**src/rtl/data_mem_sequencer_pkg.sv**
```systemverilog
// Shared types and constants for the byte-serial data memory sequencer.
package data_mem_sequencer_pkg;

    typedef enum logic [2:0] {
        StIdle,
        StWr,
        StRd,
        StRdLast,
        StDone
    } seq_state_e;

    localparam int unsigned BYTES_PER_WORD = 4;
    localparam int unsigned WR_LAT         = 5;
    localparam int unsigned RD_LAT         = 6;

endpackage

```
**src/rtl/data_mem_sequencer.sv**
```systemverilog
// Sequences 32-bit word loads/stores onto a byte-wide synchronous store, stalling the pipeline.
module data_mem_sequencer
    import data_mem_sequencer_pkg::*;
#(
    parameter int unsigned BIT_NUMBER = 8,
    parameter int unsigned MEM_VOL    = 1024,
    parameter int unsigned BASE_ADDR  = 1024,
    parameter int unsigned AW         = $clog2(4 * MEM_VOL)
) (
    input  logic                                 clk,
    input  logic                                 rst,
    input  logic                                 req_r_en_i,
    input  logic                                 req_w_en_i,
    input  logic [31:0]                          req_addr_i,
    input  logic [BYTES_PER_WORD*BIT_NUMBER-1:0] req_wdata_i,
    output logic [BYTES_PER_WORD*BIT_NUMBER-1:0] rdata_o,
    output logic                                 ready_o,
    output logic                                 err_o,
    output logic [AW-1:0]                        mem_addr_o,
    output logic [BIT_NUMBER-1:0]                mem_wdata_o,
    output logic                                 mem_we_o,
    output logic                                 mem_re_o,
    input  logic [BIT_NUMBER-1:0]                mem_rdata_i
);

    localparam int unsigned WW = BYTES_PER_WORD * BIT_NUMBER;

    seq_state_e            state_q;
    logic [1:0]            beat_q;
    logic [AW-3:0]         word_q;
    logic [WW-1:0]         wdata_q;
    logic [WW-1:0]         rdata_q;
    logic                  err_q;
    logic                  err_pend_q;
    logic                  mem_we_q;
    logic                  mem_re_q;
    logic [AW-1:0]         mem_addr_q;
    logic [BIT_NUMBER-1:0] mem_wdata_q;

    logic [31:0] local_addr;
    logic        out_of_range;
    logic [1:0]  beat_nxt;
    logic [1:0]  beat_prev;

    always_comb begin
        // Addresses below the base wrap to large values and fail the range check.
        local_addr   = req_addr_i - 32'(BASE_ADDR);
        out_of_range = local_addr >= 32'(BYTES_PER_WORD * MEM_VOL);
        beat_nxt     = beat_q + 2'd1;
        beat_prev    = beat_q - 2'd1;
    end

    always_ff @(posedge clk or posedge rst) begin
        if (rst) begin
            state_q     <= StIdle;
            beat_q      <= 2'd0;
            word_q      <= '0;
            wdata_q     <= '0;
            rdata_q     <= '0;
            err_q       <= 1'b0;
            err_pend_q  <= 1'b0;
            mem_we_q    <= 1'b0;
            mem_re_q    <= 1'b0;
            mem_addr_q  <= '0;
            mem_wdata_q <= '0;
        end else begin
            unique case (state_q)
                StIdle: begin
                    if (req_r_en_i || req_w_en_i) begin
                        word_q  <= local_addr[AW-1:2];
                        wdata_q <= req_wdata_i;
                        beat_q  <= 2'd0;
                        if (out_of_range) begin
                            state_q <= StDone;
                            rdata_q <= '0;
                            err_q   <= 1'b1;
                        end else if (req_w_en_i) begin
                            // Write wins a simultaneous read; the conflict is reported at DONE.
                            state_q     <= StWr;
                            err_pend_q  <= req_r_en_i;
                            mem_we_q    <= 1'b1;
                            mem_addr_q  <= {local_addr[AW-1:2], 2'b00};
                            mem_wdata_q <= req_wdata_i[BIT_NUMBER-1:0];
                        end else begin
                            state_q    <= StRd;
                            err_pend_q <= 1'b0;
                            mem_re_q   <= 1'b1;
                            mem_addr_q <= {local_addr[AW-1:2], 2'b00};
                        end
                    end
                end
                StWr: begin
                    if (beat_q == 2'd3) begin
                        state_q  <= StDone;
                        mem_we_q <= 1'b0;
                        err_q    <= err_pend_q;
                    end else begin
                        beat_q      <= beat_nxt;
                        mem_addr_q  <= {word_q, beat_nxt};
                        mem_wdata_q <= wdata_q[beat_nxt*BIT_NUMBER +: BIT_NUMBER];
                    end
                end
                StRd: begin
                    // Read data lags its strobe by one cycle.
                    if (beat_q != 2'd0) begin
                        rdata_q[beat_prev*BIT_NUMBER +: BIT_NUMBER] <= mem_rdata_i;
                    end
                    if (beat_q == 2'd3) begin
                        state_q  <= StRdLast;
                        mem_re_q <= 1'b0;
                    end else begin
                        beat_q     <= beat_nxt;
                        mem_addr_q <= {word_q, beat_nxt};
                    end
                end
                StRdLast: begin
                    rdata_q[3*BIT_NUMBER +: BIT_NUMBER] <= mem_rdata_i;
                    state_q <= StDone;
                    err_q   <= err_pend_q;
                end
                StDone: begin
                    state_q <= StIdle;
                    err_q   <= 1'b0;
                end
                default: state_q <= StIdle;
            endcase
        end
    end

    assign ready_o     = ((state_q == StIdle) && !req_r_en_i && !req_w_en_i) ||
                         (state_q == StDone);
    assign rdata_o     = rdata_q;
    assign err_o       = err_q;
    assign mem_addr_o  = mem_addr_q;
    assign mem_wdata_o = mem_wdata_q;
    assign mem_we_o    = mem_we_q;
    assign mem_re_o    = mem_re_q;

endmodule

```
**config.mk**
```make
export PLATFORM = ihp-sg13g2
export DESIGN_NAME = data_mem_sequencer
export DESIGN_NICKNAME = d
export VERILOG_FILES = /design/src/rtl/data_mem_sequencer_pkg.sv /design/src/rtl/data_mem_sequencer.sv
export SDC_FILE = /design/constraint.sdc
export NUM_CORES = 1
export LEC_CHECK = 0
export CAP_MARGIN = 10
export CELL_PAD_IN_SITES_DETAIL_PLACEMENT = 1
export CELL_PAD_IN_SITES_GLOBAL_PLACEMENT = 2
export CORE_MARGIN = 17
export CORE_UTILIZATION = 42
export DETAILED_ROUTE_END_ITERATION = 6
export DONT_BUFFER_PORTS = 1
export PLACE_DENSITY_LB_ADDON = 0.1
export REMOVE_ABC_BUFFERS = 1
export SYNTH_ARGS = -nofsm -noshare
export SYNTH_HDL_FRONTEND = slang
export SYNTH_SLANG_ARGS = --single-unit
```
**constraint.sdc**
```tcl
create_clock -name clk -period 2.4 [get_ports clk]
set_input_delay 0.24 -clock clk [delete_from_list [all_inputs] [get_ports clk]]
set_output_delay 0.24 -clock clk [all_outputs]
set_load 0.02 [all_outputs]
```
==> run summary, run 1 <==
Setup TNS -> 0 ps
Worst Hold Depth -> 2
Vias -> 3369
CORE AREA -> 20100 um^2
gate count after technology mapping -> 446
Reg clk slew, reported paths -> 30 ps
Avg Cell Area, Syn -> 19.7 um^2
Die Ht -> 179 um
Critical Path Source Type -> flip-flop
flops & latches, synth -> 103
Worst-Margin Slew -> 481 ps
maximum clock insertion buffer count -> 2
Total GRT Usage -> 7.73%
Synth-to-Final Area Change -> 8.96%
TritonRoute pass-1 iters -> 6
fin. max-slew vios -> 0
Flop pwr share -> 59.1%
internal power -> 3680 uW
Switching Share -> 16.9%
required arrival time at the worst endpoint -> 2560 ps
Worst Path Arrival -> 1790 ps
final core occ -> 47.5%
gpl congestion -> 0.511
Post-CTS Setup Bufs -> 0
Leak Pwr -> 0.681 uW
Fin Clk Skew -> 12.7 ps
Port-buffer cells -> 0
worst skew pair latency -> 300 ps
delay-heaviest family, CP -> simple AND/OR/NAND/NOR gates
post-synthesis sequential area ratio -> 57.4%
vias in the first global route -> 3720
DR vias/cell -> 6.98
CTS Buf Count -> 17
Clock power frac -> 34.3%
crit-path max cell delay -> 270 ps
die area -> 31900 um^2
largest net degree at the start of global routing -> 17
status -> complete, but fails checks
crit path cell chain -> or3_1, nor2_2, or2_1, o21ai_1, buf_1, a22oi_1
RSZ-0062 raised after global routing -> false
Max FO, Critical Path -> 8
switching power -> 750 uW
FF-to-FF path depth -> 6
pins over their fanout limit -> 1
wire per inst -> 37.7 um
yosys warns -> 1
total power -> 4430 uW
Final period util -> 67.9%
Max-Cap Viols -> 0
n_taps -> 0
# diodes -> 0
Layout fillers -> 1268
CP endpoint kind -> flip-flop
dpl ws -> 675 ps
Post-DP HPWL -> 14.0 mm
first-pass GRT wire length -> 27.4 mm
CTS resizes -> 0
I/O pins -> 132
CP Depth -> 6
CP bufs+invs -> 1
highest achievable clock rate -> 614 MHz
Hold Violations, Final -> 0
synthesized cell area -> 8790 um^2
Antenna Nets Post-Route -> 0
share of layout cells above drive strength 1 -> 5.18%
DRC viols -> 0
Worst Setup Slack, final -> 771 ps
VDD IR max -> 6.91 mV
Row Count -> 37
overflow left after global routing -> 0
PwrDens -> 463 nW/um^2
combinational share of power -> 6.6%
Post-CTS Hold Buffers -> 0
clock sink total -> 103
final setup fails -> 0
CTS tree -> done
initial DRC count -> 130
H-tree levels -> 4
Root Buffer -> buf_8
failing checks -> fanout limit
Total Routed Length -> 18.2 mm
Rel. slew slack -> 80.8%
Hold WC Path Type -> in2reg
crit path time final -> 1630 ps
initial antenna violation count -> 0
kind of critical path -> reg2reg
Die Width -> 179 um
Crit-path slowest cell -> or3_1
synth unique cells -> 30
Initial Util -> 43.6%
NumNets Final -> 552
[power groups by stage]
stage / clock (uW) / sequential, uW / combinational [uW]
final: 1520 / 2620 / 293
after global routing: 1620 / 2640 / 325
after CTS: 1550 / 2620 / 297
after detailed placement: 0 / 2640 / 294
after global placement: 0 / 2640 / 288
after floorplan: 0 / 2630 / 230
[logic make-up after synthesis]
family | Yosys count | synth area share [%]
AO/OA/AOI/OAI | 122 | 14.2
AND/OR/NAND/NOR | 81 | 8.65
multiplexers | 50 | 12.1
XOR/XNOR | 3 | 0.496
flip-flops | 103 | 57.4
buffers and inverters | 87 | 7.08
[Yosys cell counts, drive strengths merged]
cell type	n	share of area (%)
o21ai	53	5.5
inv	55	3.4
mux4	8	3.5
nor4	7	1.1
nand2b	13	1.3
and2	3	0.31
nor2	17	1.5
nand3	4	0.41
nand4	1	0.12
nand3b	2	0.29
nor2b	12	1.2
a21oi	13	1.4
dfrbpq	103	57
mux2	42	8.7
a22oi	44	5.4
or2	2	0.21
a21o	4	0.58
buf	32	3.7
a221oi	8	1.3
nor3	5	0.52
xnor2	3	0.50
or3	4	0.58
nand2	11	1.0
[cell type report]
type	instances	area [um^2]	share of cell area, %
inverters	55	299	3.13
clock buffers	17	749	7.82
multi-input cells	256	3120	32.6
clock inverters	9	49.0	0.512
repair buffers	43	312	3.26
flip-flops and latches	103	5050	52.7
[registers in the layout (all words and copies together) (netlist names)]
register / flops
wdata_q: 32
beat_q: 2
mem_addr_o: 12
rdata_o: 32
mem_re_o: 1
err_o: 1
state_q: 3
err_pend_q: 1
word_q: 10
mem_wdata_o: 8
mem_we_o: 1
[cells in the final DEF (no fill, tap or decap), drive strengths merged]
master and n:
a21oi 13, nand2b 13, mux2 42, o21ai 53, a221oi 8, nand3 4, nand3b 2, nor2 17
dfrbpq 103, a21o 4, nand4 1, or3 4, mux4 8, nor4 7, a22oi 44, nor2b 12
buf 60, or2 2, nor3 5, inv 64, nand2 11, xnor2 3, and2 3
[final timing paths]
check                                from              to  slack (ps)
min reg2reg                    err_pend_q      err_pend_q         310
min in group asynchronous             rst      rdata_o[7]         220
max in group asynchronous             rst     wdata_q[21]        1490
max                            state_q[1]  mem_addr_o[10]         770
max reg2reg                    state_q[1]  mem_addr_o[10]         770
min                        req_wdata_i[4]  mem_wdata_o[4]          60
[worst register-to-register path, stage by stage, from the launching register on]
cell,delay [ps]
dfrbpq_1,240
or3_1,270
nor2_2,220
or2_1,240
o21ai_1,200
buf_1,210
a22oi_1,110
[through the flow]
| stage | instances | area (um^2) | hold slack, ps |
|---|---|---|---|
| finish | 483 | 9580 | 58.6 |
| detailed placement | 457 | 8780 | 300 |
| CTS | 483 | 9580 | 43.3 |
| global route | 483 | 9580 | 7.12 |
| global placement | 457 | 8780 | 289 |
| floorplan | 414 | 8470 | 269 |
[layer usage]
layer	share of wire [%]	track usage, %	wire length [um]
Metal2	54	19.0	9820
Metal3	45	12.6	8190
Metal4	1.1	0	200
Metal5	0.027	0	5
No activity file was read; power rests on OpenSTA's default activity.
==> inputs of run 2 (changes only) <==
Settings changed: CORE_UTILIZATION 42 to 38.
Clock period 2.4 ns to 1.4 ns, I/O delays scaled along.
==> run summary, run 2 (synthesized netlist as in run 1, its figures left out) <==
crit path cell chain -> buf_1, nor2_1, nor2b_1
CORE AREA -> 22400 um^2 (+11%)
failing checks -> fanout limit
Flop pwr share -> 58.0% (-1.1 points)
first-pass GRT wire length -> 29.7 mm (+8.3%)
Port-buffer cells -> 0 (unchanged)
Crit-path slowest cell -> nor2b_1
crit path time final -> 1280 ps
Die Width -> 186 um (+4.2%)
Clock power frac -> 33.8% (-0.5 points)
Max FO, Critical Path -> 8 (unchanged)
Total Routed Length -> 19.7 mm (+8.1%)
Hold Violations, Final -> 0 (unchanged)
gpl congestion -> 0.510 (-0.16%)
n_taps -> 0 (unchanged)
Final period util -> 91.4%
status -> complete, but fails checks
combinational share of power -> 8.2% (+1.6 points)
Fin Clk Skew -> 7.56 ps (-5.12 ps)
overflow left after global routing -> 0 (unchanged)
# diodes -> 0 (unchanged)
Critical Path Source Type -> flip-flop
Setup TNS -> 0 ps (unchanged)
initial antenna violation count -> 0 (unchanged)
total power -> 7740 uW (+75%)
initial DRC count -> 165 (+27%)
DRC viols -> 0 (unchanged)
CTS Buf Count -> 17 (unchanged)
VDD IR max -> 6.73 mV (-2.7%)
kind of critical path -> reg2out
Post-CTS Setup Bufs -> 0 (unchanged)
Reg clk slew, reported paths -> 30 ps (about the same)
Synth-to-Final Area Change -> 21.3%
most frequent cells in the layout -> dfrbpq_1 (103), inv_1 (64), buf_1 (57)
maximum clock insertion buffer count -> 2 (unchanged)
Worst Path Arrival -> 1140 ps (-650 ps)
PwrDens -> 726 nW/um^2 (+57%)
Rel. slew slack -> 87.0% (+6.1 points)
Leak Pwr -> 0.767 uW (+13%)
highest achievable clock rate -> 782 MHz
CTS tree -> done
required arrival time at the worst endpoint -> 1260 ps (-1300 ps)
post-route cell area -> 10700 um^2 (+11%)
commonest non-fill, non-tap cell in the layout -> dfrbpq_1
largest net degree at the start of global routing -> 17 (unchanged)
Antenna Nets Post-Route -> 0 (unchanged)
Worst-Margin Slew -> 327 ps (-154 ps)
Hold Crit Start -> req_addr_i[5]
vias in the first global route -> 3976 (+6.9%)
Row Count -> 39 (+5.4%)
CP endpoint kind -> primary output
Max-Cap Viols -> 0 (unchanged)
Hold WC Path Type -> in2reg
Die Ht -> 186 um (+4.2%)
crit-path max cell delay -> 280 ps (about the same)
Post-DP HPWL -> 14.9 mm (+6.4%)
die area -> 34600 um^2 (+8.5%)
share of layout cells above drive strength 1 -> 6.62% (+1.4 points)
dpl cell area -> 9010 um^2 (+2.6%)
RSZ-0062 raised after global routing -> false
TritonRoute pass-1 iters -> 4 (-2)
NumNets Final -> 628 (+14%)
final core occ -> 47.7% (+0.11 points)
I/O pins -> 132 (unchanged)
switching power -> 1330 uW (+77%)
Reg-to-Reg Start -> state_q[1]
DR vias/cell -> 6.34 (-9.1%)
Switching Share -> 17.2% (+0.24 points)
pins over their fanout limit -> 1 (unchanged)
Critical Path Start -> state_q[1]
worst skew pair latency -> 300 ps (about the same)
Root Buffer -> buf_8
fin. max-slew vios -> 0 (unchanged)
Vias -> 3545 (+5.2%)
Total GRT Usage -> 7.77% (+0.048 points)
H-tree levels -> 4 (unchanged)
wire per inst -> 35.2 um (-6.6%)
clock sink total -> 103 (unchanged)
Initial Util -> 39.3% (-4.3 points)
internal power -> 6410 uW (+74%)
final setup fails -> 0 (unchanged)
## run 2: cell types whose count changed in the layout (fill, tap and decap cells not counted), sizes merged
cell | before | now
buf | 60 | 84
dlygate4sd3 | 0 | 52
## run 2: power by group through the flow
stage	Clock (uW)	Combinational (uW)	Sequential (uW)
after global placement	0	521	4520
after CTS	2670	640	4500
after floorplan	0	394	4500
final	2610	637	4490
after detailed placement	0	537	4530
after global routing	2780	697	4510
## run 2: final timing paths
path / to / slack [ps] / depth (start not counted)
setup / recovery: ready_o / 120 / 3
hold / removal: mem_addr_o[5] / 20 / 2
setup reg to reg: mem_addr_o[3] / 130 / 6
hold reg to reg: err_pend_q / 300 / 2
max in group asynchronous: wdata_q[17] / 810 / 4
min in group asynchronous: rdata_o[20] / 240 / 2
## run 2: timing repair
item                                   4_1_cts  5_1_grt
setup endpoints to repair                    0        4
hold buffers                                52        0
gates resized for setup                      0        2
endpoints found under the hold margin       82        0
## run 2: final cells by class
| type | count | area [um^2] |
|---|---|---|
| Clock buffer | 17 | 749 |
| Inverter | 55 | 299 |
| Sequential cell | 103 | 5050 |
| Fill cell | 1407 | 11700 |
| Clock inverter | 9 | 49.0 |
| Multi-Input combinational cell | 256 | 3120 |
| Timing Repair Buffer | 119 | 1390 |
## run 2: worst max-delay path: cells and delay by family (launching register included)
family	cells	cell delay [ps]
DFF	1	240
and+or+nand+nor	2	450
buffers and inverters	1	140
## run 2: per-layer routing
metal	global-route usage (%)	part of all wire [%]	vias up	wire length, um
Metal3	12.8	46	35	8990
Metal1	-	-	1879	-
Metal2	18.9	53	1631	10500
Metal5	0	0	-	0
Metal4	0	0.90	0	177
## run 2: stage by stage
| stage | instances | setup slack [ps] | hold slack, ps |
|---|---|---|---|
| after floorplan | 414 | -881 | 245 |
| after CTS | 559 | 72.0 | 6.78 |
| after global routing | 559 | 8.61 | 7.21 |
| after detailed placement | 481 | 62.4 | 264 |
| after global placement | 481 | 91.6 | 263 |
| final | 559 | 120 | 19.0 |
==> inputs of run 3 (changes only) <==
Settings changed: SETUP_SLACK_MARGIN set to 0.2.
==> run summary, run 3 (synthesized netlist as in run 1, its figures left out) <==
kind of critical path -> reg2reg
crit-path max cell delay -> 200 ps (-80 ps)
Critical Path Source Type -> flip-flop
GR Util Metal3 -> 12.8% (+0.030 points)
combinational share of power -> 8.5% (+0.3 points)
Row Count -> 39 (unchanged)
share of layout cells above drive strength 1 -> 10.6% (+4.0 points)
Worst Path Arrival -> 1330 ps (+190 ps)
Metal4 GRT Util -> 0% (unchanged)
Post-DP HPWL -> 14.9 mm (unchanged)
total power -> 7770 uW (+0.42%)
Hold Violations, Final -> 0 (unchanged)
final core occ -> 48.8% (+1.1 points)
dpl cell area -> 9010 um^2 (unchanged)
Final period util -> 82.3% (-9.1 points)
RSZ-0062 raised after global routing -> true
internal power -> 6430 uW (+0.33%)
Clock power frac -> 33.7% (about the same)
Fin Clk Skew -> 8.07 ps (+0.513 ps)
Final Instance Count excl. Fillers -> 576 (+3.0%)
failing checks -> fanout limit
dpl ws -> 62.4 ps (unchanged)
Initial Util -> 39.3% (unchanged)
Flop pwr share -> 57.8% (-0.2 points)
CORE AREA -> 22400 um^2 (unchanged)
I/O pins -> 132 (unchanged)
Inst Count DP -> 481 (unchanged)
DRT Metal2 WL -> 10.8 mm (+2.3%)
switching power -> 1340 uW (+0.83%)
initial antenna violation count -> 0 (unchanged)
DR vias/cell -> 6.21 (-2.0%)
Max-Cap Viols -> 0 (unchanged)
Switching Share -> 17.3% (+0.071 points)
Crit-path slowest cell -> dfrbpq_2
most frequent cells in the layout -> dfrbpq_1 (100), inv_1 (64), buf_1 (60)
Vias -> 3579 (+0.96%)
Worst-Margin Slew -> 283 ps (-44.6 ps)
Hold Crit Start -> req_addr_i[5]
Hold WC Path Type -> in2reg
Reg clk slew, reported paths -> 30 ps (about the same)
VDD IR max -> 6.78 mV (+0.74%)
Reg-to-Reg Start -> state_q[0]
Synth-to-Final Area Change -> 24.1%
GRT Max-Usage Layer -> Metal2
wire per inst -> 34.7 um (-1.4%)
gpl congestion -> 0.510 (unchanged)
# diodes -> 0 (unchanged)
Total Routed Length -> 20.0 mm (+1.6%)
WL Metal3 -> 9.12 mm (+1.4%)
Critical Path Start -> state_q[0]
CTS tree -> done
largest net degree at the start of global routing -> 17 (unchanged)
maximum clock insertion buffer count -> 2 (unchanged)
Metal4 Routed Length -> 120 um (-32%)
TritonRoute pass-1 iters -> 4 (unchanged)
CTS Buf Count -> 17 (unchanged)
Die Ht -> 186 um (unchanged)
Die Width -> 186 um (unchanged)
status -> complete, but fails checks
commonest non-fill, non-tap cell in the layout -> dfrbpq_1
first-pass GRT wire length -> 29.7 mm (about the same)
Leak Pwr -> 0.753 uW (-1.8%)
die area -> 34600 um^2 (unchanged)
NumNets Final -> 645 (+2.7%)
highest achievable clock rate -> 868 MHz (+11%)
overflow left after global routing -> 0 (unchanged)
Worst Setup Slack, final -> 247 ps (+127 ps)
crit path cell chain -> buf_2, buf_1, or2_2, buf_2, buf_1, a22oi_1, o21ai_1
clock sink total -> 103 (unchanged)
n_taps -> 0 (unchanged)
Metal2 Resource Use GR -> 18.9% (about the same)
DRC viols -> 0 (unchanged)
Total GRT Usage -> 7.78% (about the same)
vias in the first global route -> 3979 (+0.075%)
post-route cell area -> 10900 um^2 (+2.3%)
Max FO, Critical Path -> 7 (-1)
final setup fails -> 0 (unchanged)
H-tree levels -> 4 (unchanged)
PwrDens -> 713 nW/um^2 (-1.9%)
Rel. slew slack -> 88.7% (+1.8 points)
initial DRC count -> 162 (-1.8%)
fin. max-slew vios -> 0 (unchanged)
worst skew pair latency -> 300 ps (about the same)
Antenna Nets Post-Route -> 0 (unchanged)
Port-buffer cells -> 0 (unchanged)
crit path time final -> 1150 ps (-127 ps)
pins over their fanout limit -> 1 (unchanged)
CP endpoint kind -> flip-flop
Root Buffer -> buf_8
required arrival time at the worst endpoint -> 1580 ps (+320 ps)
run 3: power groups by stage:
| stage | combinational (uW) | clock [uW] | sequential [uW] |
|---|---|---|---|
| floorplan | 394 | 0 | 4500 |
| global placement | 521 | 0 | 4520 |
| detailed placement | 537 | 0 | 4530 |
| CTS | 644 | 2670 | 4500 |
| global route | 722 | 2780 | 4510 |
| finish | 663 | 2620 | 4490 |
run 3: path summary, 6_finish.rpt:
path / end / depth (start not counted) / slack [ps]
max in group asynchronous: wdata_q[17] / 4 / 810
worst min register to register: err_pend_q / 2 / 300
worst min-delay path: mem_addr_o[5] / 2 / 6
min in group asynchronous: rdata_o[20] / 2 / 240
worst max-delay path: rdata_o[18] / 7 / 250
worst max register to register: rdata_o[18] / 7 / 250
run 3: critical path, delay by kind of cell, from the launching register on:
family | cells | cell delay [ps]
buffers and inverters | 4 | 460
DFF | 1 | 200
AOI/OAI and AO/OA | 2 | 190
and+or+nand+nor | 1 | 180
run 3: final cells by class:
type	instances	area (um^2)
Fill cell	1400	11500
Inverter	55	299
Timing Repair Buffer	136	1600
Clock inverter	9	49.0
Sequential cell	103	5050
Multi-Input combinational cell	256	3150
Clock buffer	17	749
run 3: repair_timing:
action | in CTS | in global routing
hold endpoints to repair | 82 | 0
gates resized for setup | 10 | 17
setup buffers | 2 | 15
pin swaps | 2 | 8
setup endpoints to repair | 54 | 89
hold buffers | 52 | 0
run 3: per-stage QoR:
stage / TNS, ps / hold WS [ps]
6_report: 0 / 5.58
5_1_grt: 0 / 7.19
4_1_cts: 0 / 6.77
3_5_place_dp: 0 / 264
3_3_place_gp: 0 / 263
2_1_floorplan: -102580 / 245
run 3: metal layers:
| metal | vias up | share of wire (%) |
|---|---|---|
| Metal1 | 1910 | - |
| Metal4 | 0 | 0.60 |
| Metal2 | 1648 | 54 |
| Metal3 | 21 | 46 |
| Metal5 | - | 0 |
